$ cat src/rtl/adc_spi_capture_14bit_if.sv
// Signal bundle between the 14-bit ADC SPI capture block and its neighbours:
// ADC pins on one side, the captured-sample stream on the other.
interface adc_spi_capture_14bit_if;
    logic        en;
    logic        adc_sdo;
    logic        adc_cs_n;
    logic        adc_sclk;
    logic [13:0] data_out;
    logic        data_valid;
    logic        lead_err;
    logic        busy;

    modport master (
        input  en, adc_sdo,
        output adc_cs_n, adc_sclk, data_out, data_valid, lead_err, busy
    );

    modport slave (
        output en, adc_sdo,
        input  adc_cs_n, adc_sclk, data_out, data_valid, lead_err, busy
    );
endinterface

$ cat src/rtl/adc_spi_capture_14bit.sv
// SPI master for a 14-bit serial ADC: 16-clock frames (2 leading zeros + 14 data bits,
// MSB first), holding the last sample and pulsing data_valid on each new capture.
module adc_spi_capture_14bit #(
    parameter int CLK_DIV  = 4,
    parameter int CONV_GAP = 16
) (
    input  logic                   clk,
    input  logic                   rst_n,
    adc_spi_capture_14bit_if.master bus
);
    localparam logic [1:0] S_IDLE  = 2'd0;
    localparam logic [1:0] S_SETUP = 2'd1;
    localparam logic [1:0] S_SHIFT = 2'd2;
    localparam logic [1:0] S_GAP   = 2'd3;

    localparam int DIV_W = (CLK_DIV  > 1) ? $clog2(CLK_DIV)  : 1;
    localparam int GAP_W = (CONV_GAP > 1) ? $clog2(CONV_GAP) : 1;
    localparam logic [DIV_W-1:0] DIV_LAST = DIV_W'(CLK_DIV - 1);
    localparam logic [GAP_W-1:0] GAP_LAST = GAP_W'(CONV_GAP - 1);

    logic [1:0]       state;
    logic [DIV_W-1:0] div_cnt;
    logic [GAP_W-1:0] gap_cnt;
    logic [3:0]       bit_cnt;
    logic             half_hi;
    logic [15:0]      shift;
    logic             cs_n;
    logic             sclk;
    logic [13:0]      data;
    logic             valid;
    logic             lerr;
    logic             busy_r;
    logic             div_done;

    assign div_done = (div_cnt == DIV_LAST);

    always_ff @(posedge clk) begin
        if (!rst_n) begin
            state   <= S_IDLE;
            div_cnt <= '0;
            gap_cnt <= '0;
            bit_cnt <= '0;
            half_hi <= 1'b0;
            shift   <= '0;
            cs_n    <= 1'b1;
            sclk    <= 1'b1;
            data    <= '0;
            valid   <= 1'b0;
            lerr    <= 1'b0;
            busy_r  <= 1'b0;
        end else begin
            valid <= 1'b0;
            lerr  <= 1'b0;
            case (state)
                S_IDLE: begin
                    if (bus.en) begin
                        state   <= S_SETUP;
                        cs_n    <= 1'b0;
                        busy_r  <= 1'b1;
                        div_cnt <= '0;
                        bit_cnt <= '0;
                    end
                end
                S_SETUP: begin
                    if (div_done) begin
                        state   <= S_SHIFT;
                        sclk    <= 1'b0;
                        half_hi <= 1'b0;
                        div_cnt <= '0;
                    end else begin
                        div_cnt <= div_cnt + 1'b1;
                    end
                end
                S_SHIFT: begin
                    if (!div_done) begin
                        div_cnt <= div_cnt + 1'b1;
                    end else begin
                        div_cnt <= '0;
                        if (!half_hi) begin
                            // Sample on the same edge that raises SCLK; ADC changed SDO at the fall.
                            sclk    <= 1'b1;
                            half_hi <= 1'b1;
                            shift   <= {shift[14:0], bus.adc_sdo};
                        end else if (bit_cnt == 4'd15) begin
                            state   <= S_GAP;
                            cs_n    <= 1'b1;
                            data    <= shift[13:0];
                            valid   <= 1'b1;
                            lerr    <= shift[15] | shift[14];
                            gap_cnt <= '0;
                        end else begin
                            sclk    <= 1'b0;
                            half_hi <= 1'b0;
                            bit_cnt <= bit_cnt + 1'b1;
                        end
                    end
                end
                S_GAP: begin
                    // The data_valid cycle is the first of the CONV_GAP cycles.
                    if (gap_cnt == GAP_LAST) begin
                        state  <= S_IDLE;
                        busy_r <= 1'b0;
                    end else begin
                        gap_cnt <= gap_cnt + 1'b1;
                    end
                end
                default: begin
                    state  <= S_IDLE;
                    cs_n   <= 1'b1;
                    sclk   <= 1'b1;
                    busy_r <= 1'b0;
                end
            endcase
        end
    end

    assign bus.adc_cs_n   = cs_n;
    assign bus.adc_sclk   = sclk;
    assign bus.data_out   = data;
    assign bus.data_valid = valid;
    assign bus.lead_err   = lerr;
    assign bus.busy       = busy_r;
endmodule

$ cat src/flat_wrapper.sv
// flat-port wrapper written by rule: the top's interface ports become plain ports
module adc_spi_capture_14bit_flat 
#(
    parameter int CLK_DIV  = 4,
    parameter int CONV_GAP = 16
)
  (clk, rst_n, bus_en, bus_adc_sdo, bus_adc_cs_n, bus_adc_sclk, bus_data_out, bus_data_valid, bus_lead_err, bus_busy);
  adc_spi_capture_14bit_if bus_i ();
  input  logic clk;
  input  logic rst_n;
  input wire logic [$bits(bus_i.en)-1:0] bus_en;
  input wire logic [$bits(bus_i.adc_sdo)-1:0] bus_adc_sdo;
  output wire logic [$bits(bus_i.adc_cs_n)-1:0] bus_adc_cs_n;
  output wire logic [$bits(bus_i.adc_sclk)-1:0] bus_adc_sclk;
  output wire logic [$bits(bus_i.data_out)-1:0] bus_data_out;
  output wire logic [$bits(bus_i.data_valid)-1:0] bus_data_valid;
  output wire logic [$bits(bus_i.lead_err)-1:0] bus_lead_err;
  output wire logic [$bits(bus_i.busy)-1:0] bus_busy;
  assign bus_i.en = bus_en;
  assign bus_i.adc_sdo = bus_adc_sdo;
  assign bus_adc_cs_n = bus_i.adc_cs_n;
  assign bus_adc_sclk = bus_i.adc_sclk;
  assign bus_data_out = bus_i.data_out;
  assign bus_data_valid = bus_i.data_valid;
  assign bus_lead_err = bus_i.lead_err;
  assign bus_busy = bus_i.busy;
  adc_spi_capture_14bit #(.CLK_DIV(CLK_DIV), .CONV_GAP(CONV_GAP)) u_core (.clk(clk), .rst_n(rst_n), .bus(bus_i));
endmodule
$ cat config.mk
export PLATFORM = ihp-sg13g2
export DESIGN_NAME = adc_spi_capture_14bit_flat
export DESIGN_NICKNAME = d
export VERILOG_FILES = /design/src/rtl/adc_spi_capture_14bit_if.sv /design/src/rtl/adc_spi_capture_14bit.sv /design/src/flat_wrapper.sv
export SDC_FILE = /design/constraint.sdc
export NUM_CORES = 1
export LEC_CHECK = 0
export BUFFER_PORTS_ARGS = -buffer_cell sg13g2_buf_4
export CAP_MARGIN = 10
export CORE_MARGIN = 24
export CORE_UTILIZATION = 50
export CTS_BUF_LIST = sg13g2_buf_16
export CTS_CLUSTER_SIZE = 8
export DETAILED_ROUTE_END_ITERATION = 8
export PLACE_DENSITY = 0.78
export SKIP_CTS_REPAIR_TIMING = 1
export SYNTH_ARGS = -nofsm -noshare
export SYNTH_HDL_FRONTEND = slang
export SYNTH_SLANG_ARGS = --single-unit
$ cat constraint.sdc
create_clock -name clk -period 1.2 [get_ports clk]
set_input_delay 0 -clock clk [delete_from_list [all_inputs] [get_ports clk]]
set_output_delay 0 -clock clk [all_outputs]
set_load 0.01 [all_outputs]
# After elaboration in Yosys (flattened, before gate mapping)
# Index checks and enable logic that the tools add are counted.
op_classes:
  n_addsub: 3
  mul: 0
  div_mod_pow: 0
  magnitude_cmp: 0
  eq_ne: 15
  shifts: 0
  mux: 37
  bitwise_logic: 2
  n_reduce_logical: 19
op_table:
  columns: ["operator", "count"]
  rows:
  - ["$mux W4", 8]
  - ["$reduce_and A5 Y1", 4]
  - ["$mux W2", 8]
  - ["$pmux W4 S2", 2]
  - ["$mux W1", 13]
  - ["$reduce_and A4 Y1", 3]
  - ["$ne A2 B1 Y1 const B", 5]
  - ["$reduce_bool A2 Y1", 5]
  - ["$reduce_and A3 Y1", 3]
  - ["$add A4 B1 Y4 const B", 2]
  - ["$eq A4 B4 Y1 const B", 2]
  - ["$pmux W1 S2", 4]
  - ["$pmux W2 S4", 1]
  - ["$eq A2 B2 Y1 const B", 3]
  - ["$ne A2 B2 Y1 const B", 3]
  - ["$reduce_and A6 Y1", 1]
  - ["$pmux W2 S2", 1]
  - ["$ne A3 B3 Y1 const B", 1]
  - ["$add A2 B1 Y2 const B", 1]
  - ["$eq A2 B1 Y1 const B", 1]
  - ["$logic_not A2 Y1", 1]
  - ["$reduce_and A2 Y1", 1]
  - ["$reduce_or A2 Y1", 1]
  - ["$not A1 Y1", 1]
  - ["$or A1 B1 Y1", 1]
totals:
  register_bits: 48
  latchBits: 0
  mem_bits_rw: 0
  rom_bits: 0
  out_inout_bits: 19
  word_cells: 88
  memories: 0

# Logic depth before layout (Yosys ltp)
# Gate-level depths: netlist of run 1.
depth:
  word_depth: 5
  depth_mapped: 5
  mapped_depth_nobuf: 4

# Worst setup path before layout of run 1
# No wires, ideal clock.
synth_timing:
  kind: "register to register"
  start: "reg u_core.bit_cnt[0]"
  end: "reg u_core.data[10] (netlist: u_core.bus.data_out[10])"
  setup_ns: 0.129
  arrival_time_ns: 0.955
  required_ns: 1.071
  path_slack_ns: 0.116
  stages_incl_launch_ff: 6
  path_buffers: 1
  path_cell_list: "dfrbpq_1 nand4_1 nor3_2 buf_8 nand2b_1 a21oi_2"
synth_via:
  elab_chain_len: 2
synth_rtl:
  columns: ["item", "line_no", "rtl"]
  rows:
  - ["from (decl)", "adc_spi_capture_14bit.sv:24", "logic [3:0] bit_cnt;"]
  - ["from (signal assigned)", "adc_spi_capture_14bit.sv:94", "bit_cnt <= bit_cnt + 1'b1;"]
  - ["$eq A4 B4 Y1", "adc_spi_capture_14bit.sv:84", "end else if (bit_cnt == 4'd15) begin"]
  - ["$reduce_and A4 Y1 (no line)", null, null]
  - ["to (signal assigned)", "adc_spi_capture_14bit.sv:87", "data <= shift[13:0];"]
  - ["to (decl)", "adc_spi_capture_14bit.sv:29", "logic [13:0] data;"]
# Every way passes these cells.
# A chain may end at the register's enable or synchronous reset.

# Worst setup path in the final report of run 1
layout_timing:
  start: "reg u_core.bit_cnt[1]"
  end: "reg u_core.data[4] (netlist: u_core.bus.data_out[4])"
# Same word-level chain as after synthesis.

==> results.sh, run 1 <==
export IMPL_status="finished clean"
export IMPL_final_util=0.675
export IMPL_placed_cell_area_sq_um=5020
export IMPL_min_path_type="input pin to flip-flop"
export IMPL_synth_cell_type_count=29
export IMPL_nets=329
export IMPL_grt_pass1_wl_um=10500
export IMPL_tns_ns=0
export IMPL_cts_tree="built"
export IMPL_required_ns=1.23
export IMPL_yosysTopAreaCellShare=0.546
export IMPL_io_pins=23
export IMPL_die_h_um=141
export IMPL_fin_worst_skew_ns=0.00183
export IMPL_synth_area_top_cells="dfrbpq_1 (55%), mux2_1 (8.0%), nand2b_1 (4.6%)"
export IMPL_start_util=0.535
export IMPL_worst_pin_slew_ns=0.225
export IMPL_synth_cells=233
export IMPL_rsz0062_at_grt="true"
export IMPL_start_kind="flip-flop"
export IMPL_clkSinkCount=48
export IMPL_p_leak_uw=0.200
export IMPL_p_total_uw=3830
export IMPL_fmax_mhz=887
export IMPL_die_area_sq_um=19800
export IMPL_num_vias=1700
export IMPL_drtPass1Iterations=4
export IMPL_gp_congestion=0.484
export IMPL_slowest_delay_ns=0.21
export IMPL_grt_use_total=0.0470
export IMPL_setup_viol=0
export IMPL_antenna_found_initial=0
export IMPL_crit_slowest_cell="dfrbpq_1"
export IMPL_cp_max_fo=8
export IMPL_nWellTaps=0
export IMPL_diodes=0
export IMPL_grt_max_degree=9
export IMPL_port_buffers=22
export IMPL_reg2reg_depth=7
export IMPL_clk_pin_slew_ns=0.02
export IMPL_grt_pass1_vias=1758
export IMPL_max_cap_violations=0
export IMPL_antenna_left=0
export IMPL_cts_buffers=9
export IMPL_fp_dieW_um=141
export IMPL_finalWirelength_um=6380
export IMPL_multi_input_area_sq_um=1770
export IMPL_drv_fanout=0
export IMPL_worst_skew_pair_late_latency_ns=0.16
export IMPL_syn_area_sq_um=4310
export IMPL_ys_ff_latch=48
export IMPL_r2r_start="u_core.bit_cnt[1]"
export IMPL_root_buffer="buf_16"
export IMPL_drt_iter0_drc=101
export IMPL_drc_errors=0
export IMPL_drive_gt1_frac=0.186
export IMPL_slew_headroom=0.910
export IMPL_path_cells="nand4_1, buf_1, nor3_2, buf_2, buf_2, nand2b_1, a21oi_2"
export IMPL_period_minus_slack_ns=1.13
export IMPL_cp_num_buf_inv=3
export IMPL_startpoint="u_core.bit_cnt[1]"
export IMPL_yosysWarnings=1
export IMPL_cp_end_kind="flip-flop"
export IMPL_dp_final_hpwl_um=4970
export IMPL_fill_cells=390
export IMPL_worstSetupPathType="flip-flop to flip-flop"
export IMPL_core_sq_um=8050
export IMPL_slew_violations=0
export IMPL_vdd_drop_max_v=0.00849
export IMPL_yosysTopAreaCell="dfrbpq_1"
export IMPL_design_area_sq_um=5440
export IMPL_cpLargestDelayFamily="buffers and inverters"
export IMPL_grt_overflow_total=0
export IMPL_register_area_sq_um=2350
export IMPL_synth_ff_type="dfrbpq_1"
export IMPL_yosysSeqAreaShare=0.546
export IMPL_wl_per_cell_um=19.8
export IMPL_viasPerCell=5.26
export IMPL_power_density_nw_per_um2=704
export IMPL_pre_cts_slack_ns=0.0344
export IMPL_worstSetupPathDepth=7
export IMPL_area_delta_synth_final_pct=26.3
export IMPL_cts_max_path_buffers=2
export IMPL_holdPathStages=2
export IMPL_hp_start="rst_n"
export IMPL_final_setup_worst_slack_ns=0.0724
export IMPL_h_tree_depth=3
export IMPL_cp_arrival_ns=1.16
export IMPL_min_period_over_period=0.940
export IMPL_cpMostUsedCell="buf_2"
export IMPL_rows=23
export IMPL_synth_area_per_cell_sq_um=18.5
export IMPL_hold_viol=0
==> metal layers <==
| metal | wire (um) | track usage |
|---|---|---|
| Metal5 | 0 | 0 |
| Metal2 | 3370 | 0.116 |
| Metal4 | 117 | 0 |
| Metal3 | 2900 | 0.0760 |
==> synth_stat cells (2+ instances only) <==
master / instances
a21o_1: 3
a21oi_1: 13
a21oi_2: 10
a22oi_1: 3
and2_1: 19
and3_1: 2
and4_1: 2
buf_1: 8
buf_8: 3
dfrbpq_1: 48
inv_1: 7
mux2_1: 19
nand2_1: 18
nand2_2: 12
nand2b_1: 22
nand3_1: 3
nand4_1: 3
nor2_1: 10
nor2b_1: 6
o21ai_1: 11
or3_1: 3
==> worst paths after layout <==
kind	slack, ns	to
max	0.07	u_core.bus.data_out[4]
min	0.01	u_core.bus.adc_cs_n
max reg2reg	0.07	u_core.bus.data_out[4]
min reg2reg	0.29	u_core.gap_cnt[3]
==> metrics by stage <==
| step | hold WS, ns | std cells |
|---|---|---|
| after floorplan | 0.148 | 280 |
| after global placement | 0.175 | 313 |
| after detailed placement | 0.169 | 313 |
| after CTS | 0.00789 | 322 |
| after global routing | 0.0121 | 323 |
| final | 0.0120 | 323 |
==> registers in the layout (all words and copies together) (netlist names) <==
name	count
u_core.bus.lead_err	1
u_core.bus.busy	1
u_core.bus.data_valid	1
u_core.state	2
u_core.bus.data_out	14
u_core.bus.adc_cs_n	1
u_core.half_hi	1
u_core.bit_cnt	4
u_core.gap_cnt	4
u_core.div_cnt	2
u_core.shift	16
u_core.bus.adc_sclk	1
==> power by group <==
| part | switching, uW | total, uW | internal, uW |
|---|---|---|---|
| logic | 66.6 | 100 | 33.4 |
| registers | 6.96 | 2180 | 2180 |
| clock network | 455 | 1540 | 1090 |
==> cell type report <==
class,count,share of cell area
Multi-Input combinational cell,165,0.326
Timing Repair Buffer,46,0.0955
Inverter,7,0.00701
Tie cell,48,0.0641
Sequential cell,48,0.433
Clock buffer,9,0.0751
==> worst reg2reg max path, stage delays in order, from the launching register on <==
cell and delay [ns]:
dfrbpq_1 0.21, nand4_1 0.16, buf_1 0.11, nor3_2 0.10
buf_2 0.14, buf_2 0.13, nand2b_1 0.10, a21oi_2 0.06
==> cells by family after synthesis <==
kind of cell,share of synthesized area
compound gates,0.104
xor+xnor,0.00337
buf+inv,0.0409
flops,0.546
mux,0.0801
other cells,0.00169
simple gates,0.224
==> placed cells by master (no fill, tap or decap) <==
cell type / n
buf_1: 18
mux2_1: 19
nand2b_1: 22
nor3_1: 1
buf_4: 22
nand3_1: 3
buf_2: 5
nor2_1: 10
nand2_2: 12
or4_1: 1
o21ai_1: 11
a21o_1: 3
buf_8: 1
or3_1: 3
nor3_2: 1
and4_1: 2
nor2b_1: 6
and2_1: 19
and3_1: 2
buf_16: 9
a21oi_1: 13
nor4_1: 1
a22oi_1: 3
inv_1: 7
dfrbpq_1: 48
tiehi: 48
a221oi_1: 1
a21oi_2: 10
nand2_1: 18
nand4_1: 3
xnor2_1: 1
Power figures use the tool's default switching activity.
==> inputs of run 2 (changes only) <==
ABC_AREA = 1   (was default)
==> run 2 against run 1 <==
Worst setup slack improved by 0.014 ns; clock skew about the same; cell count decreased by 2.5%; critical path depth stayed put; clock power barely moved; design area shrank 7.3%; combinational power grew to 3.9 times the previous value; first-iteration DRC count shrank 5.9%; worst hold slack better by 0.0088 ns; utilization decreased by 2.9 points; critical path type unchanged; highest routed layer unchanged.
==> results.sh, run 2 <==
export IMPL_status="finished clean"
export IMPL_fp_dieW_um=138
export IMPL_nWellTaps=0
export IMPL_h_tree_depth=3
export IMPL_viasPerCell=5.34
export IMPL_start_kind="flip-flop"
export IMPL_hp_start="rst_n"
export IMPL_r2r_end="u_core.bus.data_out[9]"
export IMPL_io_pins=23
export IMPL_p_leak_uw=0.206
export IMPL_cp_end_kind="flip-flop"
export IMPL_setup_viol=0
export IMPL_route_layer_metal2_wl_um=3420
export IMPL_whs_endpoint="u_core.state[0]"
export IMPL_clk_pin_slew_ns=0.02
export IMPL_drt_iter0_drc=95
export IMPL_reg2reg_depth=7
export IMPL_final_util=0.646
export IMPL_r2r_start="u_core.div_cnt[0]"
export IMPL_grt_pass1_vias=1760
export IMPL_area_delta_synth_final_pct=24.3
export IMPL_wl_metal4_um=115
export IMPL_grt_overflow_total=0
export IMPL_die_area_sq_um=19100
export IMPL_cp_arrival_ns=1.15
export IMPL_grt_use_total=0.0475
export IMPL_worst_pin_slew_ns=0.207
export IMPL_core_sq_um=7800
export IMPL_fill_cells=384
export IMPL_rows=23
export IMPL_fmax_mhz=898
export IMPL_finalWirelength_um=6160
export IMPL_die_h_um=138
export IMPL_power_density_nw_per_um2=845
export IMPL_synth_area_per_cell_sq_um=17.6
export IMPL_rsz0062_at_grt="false"
export IMPL_synth_cell_type_count=28
export IMPL_worst_skew_pair_late_latency_ns=0.16
export IMPL_vdd_drop_max_v=0.00683
export IMPL_worstSetupPathType="flip-flop to flip-flop"
export IMPL_dp_final_hpwl_um=4870
export IMPL_cp_max_fo=7
export IMPL_antenna_left=0
export IMPL_drv_fanout=0
export IMPL_wl_per_cell_um=19.5
export IMPL_yosysSeqAreaShare=0.580
export IMPL_drtPass1Iterations=4
export IMPL_hold_viol=0
export IMPL_synth_ff_type="dfrbpq_1"
export IMPL_synth_area_top_cells="dfrbpq_1 (58%), a21oi_1 (7.6%), o21ai_1 (7.4%)"
export IMPL_clkSinkCount=48
export IMPL_required_ns=1.24
export IMPL_p_total_uw=4260
export IMPL_yosysTopAreaCell="dfrbpq_1"
export IMPL_cts_tree="built"
export IMPL_slew_violations=0
export IMPL_tns_ns=0
export IMPL_layout_common_cells="dfrbpq_1 (48), tiehi (48), a21oi_1 (34)"
export IMPL_max_flop_register="u_core.shift"
export IMPL_diodes=0
export IMPL_slew_headroom=0.918
export IMPL_fin_worst_skew_ns=0.00223
export IMPL_drc_errors=0
export IMPL_cpMostUsedCell="nand2_2"
export IMPL_reg2reg_slack_ns=0.09
export IMPL_holdPathStages=3
export IMPL_num_vias=1682
export IMPL_path_cells="nand2_2, nor3_2, nand2_2, inv_8, buf_1, o21ai_1, a21oi_2"
export IMPL_cts_max_path_buffers=2
export IMPL_crit_slowest_cell="dfrbpq_1"
export IMPL_ys_ff_latch=48
export IMPL_min_path_type="input pin to flip-flop"
export IMPL_cts_buffers=9
export IMPL_min_period_over_period=0.928
export IMPL_cpLargestDelayFamily="simple AND/OR/NAND/NOR gates"
export IMPL_synthTopCellsByCount="dfrbpq_1 (48), a21oi_1 (34), o21ai_1 (33)"
export IMPL_grt_pass1_wl_um=10400
export IMPL_period_minus_slack_ns=1.11
export IMPL_start_util=0.520
export IMPL_slowest_delay_ns=0.21
export IMPL_nets=321
export IMPL_gp_congestion=0.477
export IMPL_synth_cells=230
export IMPL_max_cap_violations=0
export IMPL_yosysWarnings=1
export IMPL_yosysTopAreaCellShare=0.580
export IMPL_antenna_found_initial=0
export IMPL_root_buffer="buf_16"
export IMPL_largest_reg_flops=16
export IMPL_cp_num_buf_inv=2
export IMPL_synth_most_common_cell="dfrbpq_1"
export IMPL_metal3RoutedLength_um=2620
export IMPL_syn_area_sq_um=4060
export IMPL_drive_gt1_frac=0.171
export IMPL_grt_max_degree=9
export IMPL_port_buffers=22
## run 2: worst register-to-register path, stage by stage (launching register included)
cell	delay, ns
dfrbpq_1	0.21
nand2_2	0.11
nor3_2	0.12
nand2_2	0.18
inv_8	0.07
buf_1	0.15
o21ai_1	0.10
a21oi_2	0.06
## run 2: worst max-delay path by stage
| stage | startpoint | endpoint | cells after the start |
|---|---|---|---|
| 6_report | u_core.div_cnt[0] | u_core.bus.data_out[9] | 7 |
| 4_1_cts | u_core.state[1] | u_core.shift[3] | 7 |
| 3_3_place_gp | u_core.div_cnt[0] | u_core.bus.data_out[9] | 7 |
| 2_1_floorplan | u_core.state[0] | u_core.bus.data_out[10] | 8 |
| 3_5_place_dp | u_core.state[1] | u_core.shift[3] | 7 |
| 5_1_grt | u_core.state[0] | u_core.bus.adc_sclk | 7 |
## run 2: report_power, final
part	internal, uW	switching (uW)
sequential	2290	48.9
clock	1090	449
combinational	138	250
total	3510	747
## run 2: layout make-up
type | count | area (sq um) | share of cell area
flip-flops and latches | 48 | 2350 | 0.467
multi-input cells | 142 | 1310 | 0.259
repair buffers | 38 | 443 | 0.0878
clock buffers | 9 | 408 | 0.0810
tie cells | 48 | 348 | 0.0691
inverters | 30 | 183 | 0.0364
## run 2: kinds of logic after synthesis
| logic type | count (synthesis) | share of synthesized area |
|---|---|---|
| DFF | 48 | 0.580 |
| and+or+nand+nor | 67 | 0.144 |
| other | 1 | 0.00179 |
| buffers and inverters | 39 | 0.0962 |
| AOI/OAI and AO/OA | 74 | 0.175 |
| xor gates and xnor gates | 1 | 0.00358 |
## run 2: through the flow
stage	instances	setup WS (ns)	hold WS (ns)	area (sq um)
2_1_floorplan	277	0.292	0.116	4400
3_3_place_gp	306	0.130	0.179	4630
3_5_place_dp	306	0.0850	0.185	4630
4_1_cts	315	0.0764	0.0178	5040
5_1_grt	315	0.00116	0.0294	5040
6_report	315	0.0867	0.0208	5040
## run 2: layer usage
| metal | up-vias | GRT usage | share of wire |
|---|---|---|---|
| Metal5 | - | 0 | 0 |
| Metal2 | 731 | 0.123 | 0.56 |
| Metal4 | 0 | 0.000958 | 0.019 |
| Metal3 | 22 | 0.0725 | 0.43 |
| Metal1 | 929 | - | - |
==> inputs of run 3 (changes only) <==
SETUP_SLACK_MARGIN = 0.5   (was default)
==> run 3 against run 2 <==
Worst hold slack lost 0.0015 ns; combinational power increased by 41%; utilization grew 8.1 points; sequential share of layout area shrank 5.0 points; clock power rose by 4%; die area stayed put; fmax rose by 8.6%; cell count rose by 12%; worst setup slack improved by 0.088 ns; clock-buffer cell count unchanged; global-route usage decreased by 0.057 points; non-clock buffer count increased by 32; critical path type unchanged; largest cell class unchanged; largest power group unchanged.
==> results.sh, run 3 (synthesis gave the netlist of run 2 again) <==
export IMPL_status="finished clean"
export IMPL_cpMostUsedCell="nor2_2"
export IMPL_gp_congestion=0.484
export IMPL_max_flop_register="u_core.shift"
export IMPL_cts_max_path_buffers=2
export IMPL_area_delta_synth_final_pct=39.9
export IMPL_hold_slack_ns=0.0193
export IMPL_cts_tree="built"
export IMPL_die_area_sq_um=19100
export IMPL_antenna_found_initial=0
export IMPL_dp_final_hpwl_um=4840
export IMPL_r2r_end="u_core.shift[7]"
export IMPL_rsz0062_at_grt="true"
export IMPL_slew_violations=0
export IMPL_num_vias=1849
export IMPL_fin_worst_skew_ns=0.00165
export IMPL_route_layer_metal2_wl_um=4390
export IMPL_diodes=0
export IMPL_r2r_start="u_core.state[0]"
export IMPL_hold_viol=0
export IMPL_multi_input_area_sq_um=1410
export IMPL_period_minus_slack_ns=1.03
export IMPL_antenna_left=0
export IMPL_worst_skew_pair_late_latency_ns=0.16
export IMPL_final_setup_worst_slack_ns=0.175
export IMPL_cp_arrival_ns=1.05
export IMPL_grt_pass1_vias=1717
export IMPL_nets=353
export IMPL_h_tree_depth=3
export IMPL_register_area_sq_um=2360
export IMPL_fill_cells=324
export IMPL_drc_errors=0
export IMPL_required_ns=1.23
export IMPL_wl_metal4_um=201
export IMPL_final_common_cell="tiehi"
export IMPL_placed_cells=305
export IMPL_reg2reg_slack_ns=0.17
export IMPL_drtPass1Iterations=4
export IMPL_cp_end_kind="flip-flop"
export IMPL_clk_pin_slew_ns=0.02
export IMPL_p_leak_uw=0.184
export IMPL_tns_ns=0
export IMPL_drv_fanout=0
export IMPL_largest_reg_flops=16
export IMPL_crit_slowest_cell="dfrbpq_2"
export IMPL_cts_buffers=9
export IMPL_start_util=0.520
export IMPL_die_h_um=138
export IMPL_nWellTaps=0
export IMPL_port_buffers=22
export IMPL_max_cap_violations=0
export IMPL_cp_max_fo=8
export IMPL_crit_end="u_core.shift[7]"
export IMPL_slowest_delay_ns=0.21
export IMPL_startpoint="u_core.state[0]"
export IMPL_final_util=0.727
export IMPL_layout_common_cells="tiehi (48), dfrbpq_1 (41), o21ai_1 (33), buf_1 (33), inv_1 (31)"
export IMPL_grt_max_degree=9
export IMPL_min_period_over_period=0.854
export IMPL_fmax_mhz=975
export IMPL_path_cells="inv_4, nand2_2, nor2_2, inv_2, nor2_2, buf_8, buf_16, o21ai_1, a21oi_1"
export IMPL_worstSetupPathType="flip-flop to flip-flop"
export IMPL_metal3RoutedLength_um=2890
export IMPL_grt_pass1_wl_um=10300
export IMPL_drt_iter0_drc=68
export IMPL_finalWirelength_um=7480
export IMPL_core_sq_um=7800
export IMPL_setup_viol=0
export IMPL_min_path_type="input pin to flip-flop"
export IMPL_clkSinkCount=48
export IMPL_pre_cts_slack_ns=0.122
export IMPL_final_cell_count_no_fill=354
export IMPL_vdd_drop_max_v=0.00623
export IMPL_drive_gt1_frac=0.274
export IMPL_reg2reg_depth=9
export IMPL_rows=23
export IMPL_grt_overflow_total=0
export IMPL_worst_pin_slew_ns=0.221
export IMPL_root_buffer="buf_16"
export IMPL_power_density_nw_per_um2=794
export IMPL_io_pins=23
export IMPL_wl_per_cell_um=21.1
export IMPL_viasPerCell=5.22
export IMPL_fp_dieW_um=138
export IMPL_start_kind="flip-flop"
export IMPL_grt_use_total=0.0469
export IMPL_slew_headroom=0.912
## run 3: how the worst min path moves through the flow
stage	from	endpoint	depth (start not counted)
after floorplan	rst_n	u_core.bit_cnt[3]	2
after global placement	rst_n	u_core.bus.adc_sclk	2
after detailed placement	rst_n	u_core.bus.adc_sclk	2
after CTS	rst_n	u_core.bus.adc_sclk	2
after global routing	rst_n	u_core.bus.adc_sclk	2
final	rst_n	u_core.bus.adc_sclk	2
## run 3: area by class of cell
type	count	area share
flip-flops and latches	48	0.417
multi-input cells	142	0.248
repair buffers	70	0.161
clock buffers	9	0.0720
tie cells	48	0.0614
inverters	30	0.0345
clock inverters	7	0.00672
## run 3: power breakdown
group | internal (uW) | total, uW | switching, uW
sequential | 2290 | 2350 | 57.4
combinational | 215 | 549 | 334
clock | 1110 | 1600 | 495
total | 3620 | 4500 | 886
## run 3: per-stage QoR
stage / area [sq um] / power (uW)
after CTS: 5150 / 4350
after global placement: 4710 / 2730
final: 5670 / 4500
after global routing: 5670 / 4640
after floorplan: 4480 / 2650
after detailed placement: 4710 / 2750
## run 3: routing by layer
layer | global-route usage | vias to the layer above | part of all wire
Metal1 | - | 993 | -
Metal5 | 0 | - | 0
Metal4 | 0 | 0 | 0.027
Metal3 | 0.0664 | 33 | 0.39
Metal2 | 0.129 | 823 | 0.59
## run 3: worst max-delay path, delay by kind of cell (launching register included)
family	cells	cell delay (ns)
compound gates	2	0.16
simple gates	3	0.26
flops	1	0.21
buf+inv	4	0.26
